[config.mk]
export PLATFORM = ihp-sg13g2
export DESIGN_NAME = imem_boot_sequencer
export DESIGN_NICKNAME = d
export VERILOG_FILES = /design/src/rtl/imem_boot_sequencer.sv
export SDC_FILE = /design/constraint.sdc
export NUM_CORES = 1
export LEC_CHECK = 0
export ABC_AREA = 1
export BUFFER_PORTS_ARGS = -buffer_cell sg13g2_buf_4
export CAP_MARGIN = 10
export CORE_UTILIZATION = 55
export DETAILED_ROUTE_END_ITERATION = 12
export GPL_ROUTABILITY_DRIVEN = 1
export GPL_TIMING_DRIVEN = 0
export PLACE_DENSITY = 0.86
export SLEW_MARGIN = 40
export SYNTH_ARGS = -nofsm -noshare
export SYNTH_HDL_FRONTEND = slang
export SYNTH_SLANG_ARGS = --single-unit
export TNS_END_PERCENT = 30
[constraint.sdc]
create_clock -name clk -period 3.7 [get_ports clk]
set_input_delay 0.37 -clock clk [delete_from_list [all_inputs] [get_ports clk]]
set_output_delay 0.37 -clock clk [all_outputs]
set_load 0.02 [all_outputs]
[src/rtl/imem_boot_sequencer.sv]
// Boot/run controller: streams host words into instruction memory, then releases the core for a cycle budget.
// Optional feature macro: IMEM_BOOT_CHECKSUM_EN (wrapping 32-bit sum of the words in the current load).
module imem_boot_sequencer #(
  parameter int unsigned ADDR_W  = 11,
  parameter int unsigned DEPTH   = 2048,
  parameter int unsigned CNT_W   = 16,
  parameter logic [31:0] PC_BASE = 32'h0
) (
  input  logic              clk,
  input  logic              rst_n,
  input  logic              load_valid,
  output logic              load_ready,
  input  logic [31:0]       load_data,
  input  logic              load_last,
  input  logic              start,
  input  logic [CNT_W-1:0]  run_cycles,
  input  logic              halt,
  output logic [31:0]       imem_wdata,
  output logic              imem_we,
  output logic [ADDR_W-1:0] imem_waddr,
  output logic [31:0]       pc_init,
  output logic              pc_set,
  output logic              busy,
  output logic              done,
  output logic [ADDR_W:0]   word_count,
  output logic              err_overflow,
  output logic [31:0]       checksum
);

  localparam int unsigned WC_W = ADDR_W + 1;
  localparam logic [WC_W-1:0] DEPTH_C = WC_W'(DEPTH);

  typedef enum logic [2:0] {
    S_IDLE  = 3'd0,
    S_LOAD  = 3'd1,
    S_ARMED = 3'd2,
    S_RUN   = 3'd3,
    S_DONE  = 3'd4
  } state_e;

  state_e            state_q, state_d;
  logic              we_q, we_d;
  logic [ADDR_W-1:0] waddr_q, waddr_d;
  logic [31:0]       wdata_q, wdata_d;
  logic [WC_W-1:0]   wcount_q, wcount_d;
  logic              err_q, err_d;
  logic [CNT_W-1:0]  cnt_q, cnt_d;
  logic [CNT_W-1:0]  budget_q, budget_d;
  logic              ready_q, ready_d;
  logic              busy_q, busy_d;
  logic              done_q, done_d;
  logic              pc_set_q, pc_set_d;
  logic              xfer;
`ifdef IMEM_BOOT_CHECKSUM_EN
  logic [31:0]       csum_q, csum_d;
`endif

  assign xfer = load_valid && ready_q;

  // Next-state and next-output logic
  always_comb begin
    state_d  = state_q;
    we_d     = 1'b0;
    waddr_d  = waddr_q;
    wdata_d  = wdata_q;
    wcount_d = wcount_q;
    err_d    = err_q;
    cnt_d    = cnt_q;
    budget_d = budget_q;
`ifdef IMEM_BOOT_CHECKSUM_EN
    csum_d   = csum_q;
`endif
    case (state_q)
      S_IDLE, S_DONE: begin
        if (xfer) begin
          we_d     = 1'b1;
          waddr_d  = '0;
          wdata_d  = load_data;
          wcount_d = WC_W'(1);
`ifdef IMEM_BOOT_CHECKSUM_EN
          csum_d   = load_data;
`endif
          state_d  = load_last ? S_ARMED : S_LOAD;
        end else if (state_q == S_DONE && start) begin
          state_d  = S_RUN;
          cnt_d    = '0;
          budget_d = run_cycles;
        end
      end
      S_LOAD: begin
        if (xfer) begin
          we_d     = 1'b1;
          waddr_d  = wcount_q[ADDR_W-1:0];
          wdata_d  = load_data;
          wcount_d = wcount_q + WC_W'(1);
`ifdef IMEM_BOOT_CHECKSUM_EN
          csum_d   = csum_q + load_data;
`endif
          if (load_last) state_d = S_ARMED;
        end else if (load_valid && wcount_q >= DEPTH_C) begin
          // Word offered while imem is full: dropped, flagged until reset
          err_d = 1'b1;
          if (load_last) state_d = S_ARMED;
        end
      end
      S_ARMED: begin
        if (start) begin
          state_d  = S_RUN;
          cnt_d    = '0;
          budget_d = run_cycles;
        end
      end
      S_RUN: begin
        if (halt || (budget_q != '0 && cnt_q == budget_q - CNT_W'(1))) begin
          state_d = S_DONE;
        end else begin
          cnt_d = cnt_q + CNT_W'(1);
        end
      end
      default: state_d = S_IDLE;
    endcase

    ready_d  = (state_d == S_IDLE) || (state_d == S_DONE) ||
               ((state_d == S_LOAD) && (wcount_d < DEPTH_C));
    busy_d   = (state_d == S_LOAD) || (state_d == S_RUN);
    done_d   = (state_d == S_DONE);
    pc_set_d = (state_d != S_RUN);
  end

  always_ff @(posedge clk or negedge rst_n) begin
    if (!rst_n) begin
      state_q  <= S_IDLE;
      we_q     <= 1'b0;
      waddr_q  <= '0;
      wdata_q  <= '0;
      wcount_q <= '0;
      err_q    <= 1'b0;
      cnt_q    <= '0;
      budget_q <= '0;
      ready_q  <= 1'b0;
      busy_q   <= 1'b0;
      done_q   <= 1'b0;
      pc_set_q <= 1'b1;
`ifdef IMEM_BOOT_CHECKSUM_EN
      csum_q   <= '0;
`endif
    end else begin
      state_q  <= state_d;
      we_q     <= we_d;
      waddr_q  <= waddr_d;
      wdata_q  <= wdata_d;
      wcount_q <= wcount_d;
      err_q    <= err_d;
      cnt_q    <= cnt_d;
      budget_q <= budget_d;
      ready_q  <= ready_d;
      busy_q   <= busy_d;
      done_q   <= done_d;
      pc_set_q <= pc_set_d;
`ifdef IMEM_BOOT_CHECKSUM_EN
      csum_q   <= csum_d;
`endif
    end
  end

  assign load_ready   = ready_q;
  assign imem_we      = we_q;
  assign imem_waddr   = waddr_q;
  assign imem_wdata   = wdata_q;
  assign pc_init      = PC_BASE;
  assign pc_set       = pc_set_q;
  assign busy         = busy_q;
  assign done         = done_q;
  assign word_count   = wcount_q;
  assign err_overflow = err_q;
`ifdef IMEM_BOOT_CHECKSUM_EN
  assign checksum     = csum_q;
`else
  assign checksum     = 32'h0;
`endif

endmodule

[ihp-sg13g2_excerpts/config.mk]
# From ihp-sg13g2/config.mk (excerpt)
# The design's config.mk overrides what is set with ?=.
export DONT_USE_CELLS += \
sg13g2_lgcp_1 \
sg13g2_sighold \
sg13g2_slgcp_1 \
sg13g2_dfrbp_2
export MIN_ROUTING_LAYER    ?= Metal2
export MAX_ROUTING_LAYER    ?= Metal5
[ihp-sg13g2_excerpts/tech.lef]
# From ihp-sg13g2/lef/sg13g2_tech.lef (excerpt)
LAYER Metal2
  TYPE ROUTING ;
  DIRECTION VERTICAL ;
  PITCH 0.48 ;
  WIDTH 0.20 ;
END Metal2
LAYER Metal3
  TYPE ROUTING ;
  DIRECTION HORIZONTAL ;
  PITCH 0.42 ;
  WIDTH 0.20 ;
END Metal3
LAYER Metal4
  TYPE ROUTING ;
  DIRECTION VERTICAL ;
  PITCH 0.48 ;
  WIDTH 0.20 ;
END Metal4
LAYER Metal5
  TYPE ROUTING ;
  DIRECTION HORIZONTAL ;
  PITCH 0.42 ;
  WIDTH 0.20 ;
END Metal5
# From ihp-sg13g2/lef/sg13g2_stdcell.lef (excerpt)
SITE CoreSite
  CLASS CORE ;
  SIZE 0.48 BY 3.78 ;
END CoreSite
[ihp-sg13g2_excerpts/setRC.tcl]
# From ihp-sg13g2/setRC.tcl (excerpt)
# Resistance in kohm and capacitance in pF, per um of wire. Final timing uses extracted values instead.
set_layer_rc -layer Metal2 -resistance 2.53519E-03 -capacitance 1.69121E-04
set_layer_rc -layer Metal3 -resistance 1.54329E-03 -capacitance 1.82832E-04
set_layer_rc -layer Metal4 -resistance 6.31424E-04 -capacitance 1.66454E-04
set_layer_rc -layer Metal5 -resistance 6.84051E-04 -capacitance 8.57431E-05
set_wire_rc -signal -resistance 2.07259E-03 -capacitance 1.73072E-04
set_wire_rc -clock -resistance 2.48603E-03 -capacitance 1.44812E-04
[ihp-sg13g2_excerpts/cells.lib]
/* Excerpt of the cell library that the flow read, with its values unchanged. It holds, for a
   selection of cell families, the type with the most instances after synthesis (run 1). It also
   covers part of the worst setup path after synthesis (run 1). Some of that path's arcs have their
   delay table, in full. Everything else is left out. */
/* ihp-sg13g2/lib/sg13g2_stdcell_typ_1p20V_25C.lib */
library (sg13g2_stdcell_typ_1p20V_25C) {
  delay_model : table_lookup;
  capacitive_load_unit (1,pf);
  leakage_power_unit : "1pW";
  time_unit : "1ns";
  voltage_unit : "1V";
  nom_temperature : 25;
  nom_voltage : 1.2;
  operating_conditions (sg13g2_stdcell_typ_1p20V_25C) {
    process : 1;
    temperature : 25;
    voltage : 1.2;
  }
  lu_table_template (TIMING_DELAY_7x7ds1) {
    variable_1 : input_net_transition;
    variable_2 : total_output_net_capacitance;
  }
  cell (sg13g2_buf_1) {
    area : 7.2576;
    cell_leakage_power : 110.317;
    pin (X) {
      direction : "output";
      function : "A";
    }
    pin (A) {
      direction : "input";
      capacitance : 0.00226339;
      rise_capacitance : 0.00229273;
      fall_capacitance : 0.00223405;
    }
  }
  cell (sg13g2_buf_8) {
    area : 23.5872;
    pin (X) {
      direction : "output";
      function : "A";
      timing () {
        related_pin : "A";
        timing_sense : positive_unate;
        timing_type : combinational;
        cell_fall (TIMING_DELAY_7x7ds1) {
          index_1 ("0.0186, 0.0966, 0.174, 0.3294, 0.6408, 1.263, 2.5074");
          index_2 ("0.001, 0.1872, 0.312, 0.5184, 0.864, 1.44, 2.4");
          values ( \
            "0.0630408, 0.128584, 0.164302, 0.222447, 0.319423, 0.480942, 0.749679", \
            "0.100198, 0.166951, 0.202729, 0.260967, 0.357986, 0.519298, 0.787991", \
            "0.124937, 0.193854, 0.229647, 0.287936, 0.384826, 0.546217, 0.814808", \
            "0.160674, 0.234479, 0.270332, 0.328381, 0.425315, 0.58644, 0.855168", \
            "0.209615, 0.292884, 0.329405, 0.386781, 0.483137, 0.643491, 0.912004", \
            "0.270826, 0.368124, 0.405768, 0.465241, 0.5607, 0.720198, 0.98756", \
            "0.347584, 0.465706, 0.509064, 0.569767, 0.666411, 0.82741, 1.09411" \
          );
        }
      }
    }
    pin (A) {
      direction : "input";
      capacitance : 0.00856578;
      rise_capacitance : 0.00870885;
      fall_capacitance : 0.00842272;
    }
  }
  cell (sg13g2_dfrbpq_1) {
    area : 48.9888;
    cell_leakage_power : 510.516;
    pin (Q) {
      direction : "output";
      function : "IQ";
    }
    pin (CLK) {
      direction : "input";
      capacitance : 0.00276968;
      rise_capacitance : 0.00296935;
      fall_capacitance : 0.00253673;
    }
    pin (D) {
      direction : "input";
      capacitance : 0.00141962;
      rise_capacitance : 0.00140953;
      fall_capacitance : 0.00142972;
    }
    pin (RESET_B) {
      direction : "input";
      capacitance : 0.00508666;
      rise_capacitance : 0.00509659;
      fall_capacitance : 0.00507838;
    }
    ff (IQ,IQN) {
      clear : "RESET_B'";
      clocked_on : "CLK";
      next_state : "D";
    }
  }
  cell (sg13g2_inv_1) {
    area : 5.4432;
    cell_leakage_power : 63.0032;
    pin (Y) {
      direction : "output";
      function : "!(A)";
    }
    pin (A) {
      direction : "input";
      capacitance : 0.00286745;
      rise_capacitance : 0.0029192;
      fall_capacitance : 0.00281571;
    }
  }
  cell (sg13g2_nand2_1) {
    area : 7.2576;
    cell_leakage_power : 81.2456;
    pin (Y) {
      direction : "output";
      function : "!(A*B)";
      timing () {
        related_pin : "A";
        timing_sense : negative_unate;
        timing_type : combinational;
        cell_fall (TIMING_DELAY_7x7ds1) {
          index_1 ("0.0186, 0.0966, 0.174, 0.3294, 0.6408, 1.263, 2.5074");
          index_2 ("0.001, 0.0234, 0.039, 0.0648, 0.108, 0.18, 0.3");
          values ( \
            "0.0301493, 0.124142, 0.187883, 0.29313, 0.469409, 0.762919, 1.25192", \
            "0.0529312, 0.165599, 0.230177, 0.335584, 0.511926, 0.805905, 1.2946", \
            "0.0657727, 0.201198, 0.27019, 0.377409, 0.55381, 0.84744, 1.33675", \
            "0.083334, 0.257155, 0.338092, 0.455491, 0.636576, 0.930417, 1.41947", \
            "0.108238, 0.339725, 0.442995, 0.58445, 0.789091, 1.09727, 1.58804", \
            "0.142924, 0.458353, 0.594399, 0.778627, 1.03151, 1.38982, 1.91688", \
            "0.191579, 0.617376, 0.80621, 1.05328, 1.38733, 1.84044, 2.47157" \
          );
        }
      }
    }
    pin (A) {
      direction : "input";
      capacitance : 0.00288593;
      rise_capacitance : 0.00292764;
      fall_capacitance : 0.00284422;
    }
    pin (B) {
      direction : "input";
      capacitance : 0.00297812;
      rise_capacitance : 0.00309603;
      fall_capacitance : 0.0028602;
    }
  }
  cell (sg13g2_nor2b_2) {
    area : 12.7008;
    pin (Y) {
      direction : "output";
      function : "!(A+!B_N)";
      timing () {
        related_pin : "A";
        timing_sense : negative_unate;
        timing_type : combinational;
        cell_rise (TIMING_DELAY_7x7ds1) {
          index_1 ("0.0186, 0.0966, 0.174, 0.3294, 0.6408, 1.263, 2.5074");
          index_2 ("0.001, 0.0468, 0.078, 0.1296, 0.216, 0.36, 0.6");
          values ( \
            "0.0307219, 0.166918, 0.257092, 0.405377, 0.653767, 1.06762, 1.75655", \
            "0.0513053, 0.202243, 0.292557, 0.441398, 0.690123, 1.10406, 1.79484", \
            "0.0617032, 0.235822, 0.327424, 0.476224, 0.724669, 1.13937, 1.82792", \
            "0.0761514, 0.293664, 0.394833, 0.548381, 0.797729, 1.21153, 1.90119", \
            "0.0947806, 0.380969, 0.505954, 0.681406, 0.944173, 1.36145, 2.05083", \
            "0.118572, 0.500238, 0.662401, 0.883606, 1.19224, 1.64553, 2.34493", \
            "0.148311, 0.654464, 0.874507, 1.16672, 1.56439, 2.11179, 2.89584" \
          );
        }
      }
    }
    pin (A) {
      direction : "input";
      capacitance : 0.00567165;
      rise_capacitance : 0.00582798;
      fall_capacitance : 0.00551533;
    }
    pin (B_N) {
      direction : "input";
      capacitance : 0.00268047;
      rise_capacitance : 0.00272502;
      fall_capacitance : 0.00263592;
    }
  }
}
Word level (Yosys, flattened, before mapping). Index checks and enable logic that the tools add are counted.

Bits in registers: 96. Latch bits: 0. Memory bits (writable): 0. Memory bits (read-only): 0. Input port bits: 54. Logic and storage cells: 81. Memories: 0.

Add/sub/neg operators: 3. $mul: 0. Div/mod/pow operators: 0. Order comparisons: 2. Equal/unequal tests: 15. Shift-type cells: 0. Muxes and demuxes: 26. Bitwise gates (word level): 1. Reduce and logical (&&, ||, !) cells: 22.

Operators with widths (count): $mux 16 (7); $pmux 16 s3 (1); $pmux 16 s2 (1); $mux 12 (2); $pmux 12 s2 (1); $mux 11 (2); $pmux 11 s2 (1); $mux 3 (7); $add 16x1->16 const B (1); $eq 16x16->1 (1); $reduce_bool 16->1 (1); $sub 16x1->16 const B (1); $add 12x1->12 const B (1); $ge 12x12->1 const B (1); $lt 12x12->1 const B (1); $ne 2x2->1 const B (6); $pmux 3 s4 (1); $eq 3x2->1 const B (3); $eq 3x1->1 const B (2); $eq 3x3->1 const B (2); $logic_not 3->1 (2); $reduce_and 3->1 (2); $logic_and 1x1->1 (5); $reduce_and 5->1 (1); other kinds (11) (16).

Longest topological paths before layout. Gate-level depths: netlist (run 1).

Depth in word-level cells: 9. Mapped depth: 20. Mapped depth without buffers: 20.

Worst setup path after synthesis (run 1). Ideal clock, no wire load.

Kind: register to register. Start: register budget_q[1]. End: register cnt_q[15]. Library setup time: 118 ps. Data arrival time: 1697 ps. Data required time: 3582 ps. Slack: 1885 ps. Stages on the path, launching flop included: 20. Period minus slack after synthesis: 1815 ps. Path through: dfrbpq_1 nor2_2 nand4_1 nor3_2 nand3_1 buf_4 nor2b_2 nand2_2 nand2_2 nand2_1 nand2_2 nand2_2 nor2_2 nand3_1 nand3_1 o21ai_1 buf_8 buf_16 nand2_2 nand2_2.

Word-level cells in the longest chain between the ends: 6. Elaborated cells between the ends (all ways): 7. Classes of those cells: add/sub: 1; eq/ne: 2; reduce/logical: 4.

RTL lines: from (decl) (RTL line 48) `logic [CNT_W-1:0] budget_q, budget_d;`; from (signal assigned) (RTL line 155) `budget_q <= budget_d;`; $sub 16x1->16 (RTL line 114) `if (halt || (budget_q != '0 && cnt_q == budget_q - CNT_W'(1))) begin`; $eq 16x16->1 (RTL line 114); $logic_and 1x1->1 (*) (RTL line 114); $logic_or 1x1->1 (*) (RTL line 114); $ne 2x2->1 (no source line) (*); $reduce_and 5->1 (no source line) (*); to (signal assigned) (RTL line 154) `cnt_q <= cnt_d;`; to (decl) (RTL line 47) `logic [CNT_W-1:0] cnt_q, cnt_d;`.

Every way passes the cells marked *; elsewhere a longest branch is shown, timed or not. A chain may end at the register's enable or synchronous reset.

Worst setup path after layout (run 1).
Start: register budget_q[1]. End: register cnt_q[0].

Same word-level chain as after synthesis.

The excerpt's cells in the synthesized netlist (run 1).
Cells by type: dfrbpq_1 (count 94, total area 4604.9 µm²); nand2_1 (count 84, total area 609.6 µm²); buf_1 (count 75, total area 544.3 µm²); inv_1 (count 56, total area 304.8 µm²); buf_8 (count 2, total area 47.2 µm²); nor2b_2 (count 2, total area 25.4 µm²); other types (24) (count 251, total area 2766.9 µm²); total (count 564, total area 8903.2 µm²).

Cell delays on the worst setup path before layout (run 1). Ideal clock, no wire load.

Kind: register to register. Clock arrival at the launching flip-flop: 0.0000 ns.

Arcs: dfrbpq_1 (arc CLK->Q, edge in and out rise->fall, input slew 0.0000 ns, fanout 3, load capacitance 0.0134 pF, cell delay 0.1755 ns); nor2_2 (arc B->Y, edge in and out fall->rise, input slew 0.0499 ns, fanout 4, load capacitance 0.0139 pF, cell delay 0.0816 ns); nand4_1 (arc A->Y, edge in and out rise->fall, input slew 0.0787 ns, fanout 4, load capacitance 0.0162 pF, cell delay 0.2023 ns); nor3_2 (arc C->Y, edge in and out fall->rise, input slew 0.2119 ns, fanout 5, load capacitance 0.0168 pF, cell delay 0.1714 ns); nand3_1 (arc A->Y, edge in and out rise->fall, input slew 0.1636 ns, fanout 1, load capacitance 0.0036 pF, cell delay 0.1021 ns); buf_4 (arc A->X, edge in and out fall->fall, input slew 0.0784 ns, fanout 5, load capacitance 0.0170 pF, cell delay 0.1023 ns); nor2b_2 (arc A->Y, edge in and out fall->rise, input slew 0.0299 ns, fanout 4, load capacitance 0.0194 pF, cell delay 0.0893 ns); nand2_2 (arc A->Y, edge in and out rise->fall, input slew 0.0980 ns, fanout 1, load capacitance 0.0055 pF, cell delay 0.0608 ns); nand2_2 (arc A->Y, edge in and out fall->rise, input slew 0.0434 ns, fanout 2, load capacitance 0.0058 pF, cell delay 0.0342 ns); nand2_1 (arc A->Y, edge in and out rise->fall, input slew 0.0300 ns, fanout 1, load capacitance 0.0055 pF, cell delay 0.0529 ns); nand2_2 (arc A->Y, edge in and out fall->rise, input slew 0.0458 ns, fanout 1, load capacitance 0.0057 pF, cell delay 0.0345 ns); nand2_2 (arc A->Y, edge in and out rise->fall, input slew 0.0294 ns, fanout 1, load capacitance 0.0055 pF, cell delay 0.0407 ns); nor2_2 (arc B->Y, edge in and out fall->rise, input slew 0.0320 ns, fanout 1, load capacitance 0.0031 pF, cell delay 0.0413 ns); nand3_1 (arc B->Y, edge in and out rise->fall, input slew 0.0349 ns, fanout 2, load capacitance 0.0083 pF, cell delay 0.1037 ns); nand3_1 (arc A->Y, edge in and out fall->rise, input slew 0.0973 ns, fanout 3, load capacitance 0.0092 pF, cell delay 0.0797 ns); o21ai_1 (arc B1->Y, edge in and out rise->fall, input slew 0.0644 ns, fanout 1, load capacitance 0.0084 pF, cell delay 0.0778 ns); buf_8 (arc A->X, edge in and out fall->fall, input slew 0.0711 ns, fanout 8, load capacitance 0.0367 pF, cell delay 0.1008 ns); buf_16 (arc A->X, edge in and out fall->fall, input slew 0.0308 ns, fanout 10, load capacitance 0.0509 pF, cell delay 0.0778 ns); nand2_2 (arc A->Y, edge in and out fall->rise, input slew 0.0258 ns, fanout 1, load capacitance 0.0060 pF, cell delay 0.0296 ns); nand2_2 (arc B->Y, edge in and out rise->fall, input slew 0.0338 ns, fanout 1, load capacitance 0.0014 pF, cell delay 0.0392 ns).

Data arrival time: 1.6975 ns. Data required time: 3.5821 ns. Slack: 1.8846 ns.

==> impl_metrics.ini, run 1 <==
[logic_synthesis]
syn_inst = 564
synth_warnings = 1
yosys.area.top_type_share_pct = 51.7
synth_mux_area_share_pct = 7.74
synth_area_per_cell_um2 = 15.8
synth_comb_area_leader = simple AND/OR/NAND/NOR gates
synth_compound_area_share_pct = 5.36
syn_area_um2 = 8900
ys_top_cells_by_area = dfrbpq_1 (52%), mux2_1 (7.7%), nand2_1 (6.8%)
synth_xor_area_share_pct = 2.45
yosys.area_share.simple_pct = 21.8
ys_types = 30
synth_top_area_cell = dfrbpq_1
ys_seq_elements = 94
ys_seq_area_share_pct = 51.7

[clocking]
clock-sinks = 94
cts_buffers = 17
clk_pin_slew_worst_paths_ns = 0.04
cts_tree = done
cts_setup_buffers = 0
cts-root-buf = buf_4
cts.path.max_buffers = 2
clock_latency_ns = 0.34
htreeDepth = 4
cts_resized = 0
ctsHoldBuffers = 0

[floorplan]
ios = 179
fp.coreArea_um2 = 15800
start_util_pct = 56.3
die_w_um = 162
num_rows = 33
dieArea_um2 = 26300
nWellTaps = 0
dieHeight_um = 162

[cells_and_area]
most-common-layout-cells = buf_4 (116), buf_1 (104), dfrbpq_1 (94), nand2_1 (84), tielo (64)
drive_above_1_share_pct = 23.2
post-route-util_pct = 73.6
final_common_cell = buf_4
syn2layout_area_growth_pct = 30.6
nets = 843
antenna_cells = 0

[pwr]
p_per_area_nw_per_um2 = 331
power_leakage_nw = 354
peakVddDrop_v = 0.00609
total_power_w = 0.00385

[setup_path]
worst_setup_path_end_kind = flop
reg2reg_depth = 20
setup.worst_path.class = reg -> reg
rr_startpoint = budget_q[1]
r2r_end = cnt_q[0]
worstPathArrival_ns = 2.64
worstPathMaxFanout = 8
crit_required_ns = 3.92
regToRegSetupSlack_ns = 1.29
startpoint_type = flop

[placed_design]
place_hpwl_mm = 15.4
port_buffers = 114
gp_congestion = 0.561

[global_routing]
grt-ovfl-total = 0
grt_pass1_vias = 4149
grt_max_degree = 17
grt_pass1_wl_mm = 29.1
track_usage_pct = 9.77
antenna_found_initial = 0

[sta]
max_freq_mhz = 415
fin_crit_sh_pct = 65.2
slew_violations = 0
fanout_violations = 1
hold_viol = 0
finalClockSkew_ns = 0.00739
tns_ns = 0
setup_viol = 0
rsz0062_at_grt = false
fin_crit_ns = 2.41
worst_slew_pin_slew_ns = 0.278
relSlewSlack_pct = 88.9

[min_path]
hp-class = in -> reg
hold_depth = 3
worst_hold_path.endpoint = budget_q[7]
holdCritStartpoint = run_cycles[7]

[run]
drv_cap = 0

[route]
ant_nets = 0
drc_errors = 0
first_iter_violations = 210
finalWirelength_mm = 18.9
post_drt_wl_per_cell_um = 23.9
first_pass_iters = 4
num_vias = 4084
vias_per_cell = 5.18

[status]
failed_checks = fanout limit
status = complete, but fails checks
layer usage:
metal	global-route usage, %	vias up	wire length [µm]
Metal2	25.5	1797	10100
Metal5	0	-	0
Metal3	14.8	96	8260
Metal4	0.0518	0	518
Metal1	-	2191	-
through the flow:
step                      instance area, µm²  setup WS [ns]  cells  hold slack [ns]
after floorplan                         9360           1.88    627            0.277
after global placement                 11000           1.62    741            0.277
after detailed placement               11200           1.31    770            0.283
after CTS                              11600           1.29    789            0.193
after global routing                   11600           1.10    789            0.169
final                                  11600           1.29    789            0.205
worst max-delay path, cell delays in order (launching register included):
cell and delay [ns]:
dfrbpq_1 0.20, nor2_2 0.10, nand4_1 0.26, nor3_2 0.22, nand3_1 0.11, buf_4 0.11
nor2b_2 0.10, nand2_2 0.07, nand2_2 0.04, nand2_1 0.06, nand2_2 0.04, nand2_2 0.04
nor2_2 0.05, nand3_1 0.13, nand2_2 0.07, nor2b_2 0.04, a21oi_2 0.15, buf_8 0.13
buf_1 0.23, nand2_2 0.09, nand2_2 0.04
cell families after synthesis:
logic type / Yosys count
other: 1
DFF: 94
AOI/OAI and AO/OA: 51
and+or+nand+nor: 229
muxes: 38
buffers and inverters: 136
xor gates and xnor gates: 15
layout make-up:
class	count	area (µm²)
fillers	676	4180
tie cells	64	464
inverters	57	312
plain buffers	79	651
clock buffers	17	392
clock inverters	2	10.9
flip-flops and latches	94	4600
multi-input cells	333	3330
repair buffers	143	1870
power breakdown:
part	internal [W]	switching [W]	total, W
Combinational	0.000628	0.000673	0.00130
Sequential	0.00183	0.000138	0.00197
Clock	0.000328	0.000250	0.000578
Total	0.00279	0.00106	0.00385
how the worst max path moves through the flow:
stage / from / to / cells past startpoint
2_1_floorplan: budget_q[1] / cnt_q[15] / 19
3_3_place_gp: budget_q[1] / cnt_q[1] / 19
3_5_place_dp: budget_q[1] / cnt_q[0] / 20
4_1_cts: budget_q[1] / cnt_q[0] / 20
5_1_grt: budget_q[1] / cnt_q[0] / 20
6_report: budget_q[1] / cnt_q[0] / 20
state kept, by name, indices dropped and copies added, names as in the netlist:
| register | flops |
|---|---|
| state_q | 2 |
| budget_q | 16 |
| word_count | 12 |
| load_ready | 1 |
| done | 1 |
| imem_waddr | 11 |
| imem_wdata | 32 |
| err_overflow | 1 |
| cnt_q | 16 |
| pc_set | 1 |
| imem_we | 1 |
cells in the mapped netlist (all sizes together):
cell	n
xor2	4
nor2b	3
xnor2	11
nor2	58
a21o	2
tielo	1
nand2	121
mux2	38
a22oi	1
nand2b	4
inv	57
nor3	21
and3	1
o21ai	33
a21oi	15
buf	79
nand4	3
dfrbpq	94
and2	2
nand3	15
nand3b	1
Note: power is estimated with default switching activity, not from simulation.
==> run 2: changes to the inputs <==
--- a/config.mk
+++ b/config.mk
@@ -5,14 +5,14 @@
 export SDC_FILE = /design/constraint.sdc
 export NUM_CORES = 1
 export LEC_CHECK = 0
-export ABC_AREA = 1
+export ABC_AREA = 0
 export BUFFER_PORTS_ARGS = -buffer_cell sg13g2_buf_4
 export CAP_MARGIN = 10
-export CORE_UTILIZATION = 55
+export CORE_UTILIZATION = 53
 export DETAILED_ROUTE_END_ITERATION = 12
 export GPL_ROUTABILITY_DRIVEN = 1
 export GPL_TIMING_DRIVEN = 0
-export PLACE_DENSITY = 0.86
+export PLACE_DENSITY = 0.82
 export SLEW_MARGIN = 40
 export SYNTH_ARGS = -nofsm -noshare
 export SYNTH_HDL_FRONTEND = slang
==> constraint.sdc (replaced) <==
create_clock -name clk -period 2.25 [get_ports clk]
set_input_delay 0.225 -clock clk [delete_from_list [all_inputs] [get_ports clk]]
set_output_delay 0.225 -clock clk [all_outputs]
set_load 0.02 [all_outputs]
==> impl_metrics.ini, run 2 <==
[min_path]
hold_depth = 2
hp-class = in -> reg

[route]
post_drt_wl_per_cell_um = 26.4
drc_errors = 0
first_iter_violations = 374
ant_nets = 0
num_vias = 4903
finalWirelength_mm = 22.1
first_pass_iters = 4
vias_per_cell = 5.86

[setup_path]
worstPathMaxFanout = 8
startpoint_type = flop
setup.worst_path.class = reg -> reg
reg2reg_depth = 18
worst_setup_path_end_kind = flop
crit_required_ns = 2.47
worstPathArrival_ns = 2.36

[placed_design]
post_dp_cell_area_um2 = 12200
port_buffers = 113
gp_congestion = 0.575
place_ws_ns = -0.469
place_hpwl_mm = 17.1

[cells_and_area]
n_fill_cell = 755
post-route-util_pct = 71.9
drive_above_1_share_pct = 21.6
largest_register_ffs = 32
syn2layout_area_growth_pct = 31.8
most-common-layout-cells = buf_1 (136), buf_4 (121), dfrbpq_1 (92), tielo (64), mux2_1 (50)
regArea_um2 = 4610
antenna_cells = 0
nets = 891
multiInputGateArea_um2 = 3920
final_common_cell = buf_1
fin_area_um2 = 12900

[global_routing]
grt-ovfl-total = 0
grt_max_degree = 17
antenna_found_initial = 0
grt_pass1_vias = 4798
track_usage_pct = 10.1
grt_pass1_wl_mm = 33.4

[logic_synthesis]
ys_types = 40
syn_area_um2 = 9770
ys_seq_elements = 94
synth_commonest_cells = dfrbpq_1 (94), buf_1 (84), mux2_1 (50), nand3_1 (43), o21ai_1 (39)
synth_area_per_cell_um2 = 16.8
syn_inst = 582
synth_top_area_cell = dfrbpq_1
ys_seq_area_share_pct = 47.1
yosys.area.top_type_share_pct = 47.1
ys_top_cells_by_area = dfrbpq_1 (47%), mux2_1 (9.3%), buf_1 (6.2%)
yosys.cell_count.top_type = dfrbpq_1
synthFlopType = dfrbpq_1
synth_warnings = 1

[clocking]
clock_latency_ns = 0.33
clock-sinks = 94
ctsHoldBuffers = 0
cts-root-buf = buf_4
htreeDepth = 4
cts_tree = done
cts.path.max_buffers = 2
clk_pin_slew_worst_paths_ns = 0.04
cts_buffers = 17

[sta]
slew_violations = 0
tns_ns = 0
rsz0062_at_grt = true
fin_crit_sh_pct = 95.5
relSlewSlack_pct = 86.9
fanout_violations = 1
hold_viol = 0
finalClockSkew_ns = 0.00594
setup_viol = 0
worst_slew_pin_slew_ns = 0.330
fin_crit_ns = 2.15
max_freq_mhz = 465
layout_setup_ws_ns = 0.102

[floorplan]
fp.coreArea_um2 = 17900
num_rows = 35
start_util_pct = 54.6
ios = 179
dieHeight_um = 171
die_w_um = 171
dieArea_um2 = 29200
nWellTaps = 0

[pwr]
switching_share_pct = 28.3
p_comb_share_pct = 38.6
peakVddDrop_v = 0.00549
p_per_area_nw_per_um2 = 546
total_power_w = 0.00704
p_int_w = 0.00505
p_seq_share_pct = 47.7
switchingPower_w = 0.00199
power_leakage_nw = 423
clkPwrFrac_pct = 13.7

[status]
failed_checks = fanout limit
status = complete, but fails checks

[run]
drv_cap = 0
[run 2: changes by cell type after synthesis, sizes merged, moves of 12 or more]
cell	before	now
or3	0	15
buf	79	106
nor4	0	12
nor2	58	22
nand2	121	29
nand4	3	16
inv	57	36
mux2	38	52
and3	1	13
nand3	15	43
[run 2: through the flow]
stage,hold WS (ns),instances
after global routing,0.0432,837
after detailed placement,0.283,800
after floorplan,0.315,645
after global placement,0.279,758
after CTS,0.0627,834
final,0.0799,837
[run 2: logic make-up after synthesis]
logic type                after synthesis  synth area share [%]
and+or+nand+nor                       205                  20.9
buffers and inverters                 143                  13.0
muxes                                  52                  9.69
other                                   1                0.0743
xor gates and xnor gates               13                  1.93
AOI/OAI and AO/OA                      74                  7.37
DFF                                    94                  47.1
[run 2: routing by layer]
layer | track usage (%) | share of wire [%] | up-vias | routed length, µm
Metal5 | 0 | 0.13 | - | 29
Metal4 | 0.219 | 5.2 | 5 | 1140
Metal3 | 15.7 | 46 | 214 | 10200
Metal2 | 25.4 | 49 | 2216 | 10700
Metal1 | - | - | 2468 | -
[run 2: worst paths after layout]
check / from / end / slack, ns
max: budget_q[0] / cnt_q[3] / 0.10
min in group asynchronous: rst_n / cnt_q[9] / 0.30
max reg2reg: budget_q[0] / cnt_q[3] / 0.10
max in group asynchronous: rst_n / budget_q[14] / 1.36
min reg2reg: err_overflow / err_overflow / 0.29
min: run_cycles[5] / budget_q[5] / 0.08
[run 2: final cells by class]
cell class	count	share of cell area [%]
Buffer	105	8.17
Tie cell	64	3.61
Inverter	36	1.54
Multi-Input combinational cell	344	30.4
Clock inverter	2	0.0845
Sequential cell	94	35.8
Clock buffer	17	3.04
Timing Repair Buffer	175	17.4
[run 2: power groups by stage]
stage / clock network [W] / logic [W] / registers (W)
2_1_floorplan: 0 / 0.00146 / 0.00350
6_report: 0.000965 / 0.00272 / 0.00335
5_1_grt: 0.00104 / 0.00293 / 0.00341
4_1_cts: 0.000982 / 0.00263 / 0.00336
3_5_place_dp: 0 / 0.00255 / 0.00337
3_3_place_gp: 0 / 0.00240 / 0.00335
[run 2: critical path, stage by stage (launching register included)]
cell      delay (ns)
dfrbpq_2        0.20
buf_16          0.08
buf_8           0.08
nor4_2          0.12
buf_2           0.12
buf_1           0.08
buf_1           0.08
nand3_1         0.11
buf_1           0.10
or2_2           0.13
nand4_1         0.07
nand4_1         0.18
o21ai_1         0.18
buf_8           0.12
buf_16          0.07
buf_16          0.07
buf_16          0.07
and3_1          0.11
or3_1           0.07
[run 2: repair_timing]
item | in CTS | in global routing
pin swaps | 6 | 10
hold endpoints to repair | 0 | 0
setup buffers | 16 | 4
gates resized for setup | 14 | 12
endpoints found under the setup margin | 19 | 32
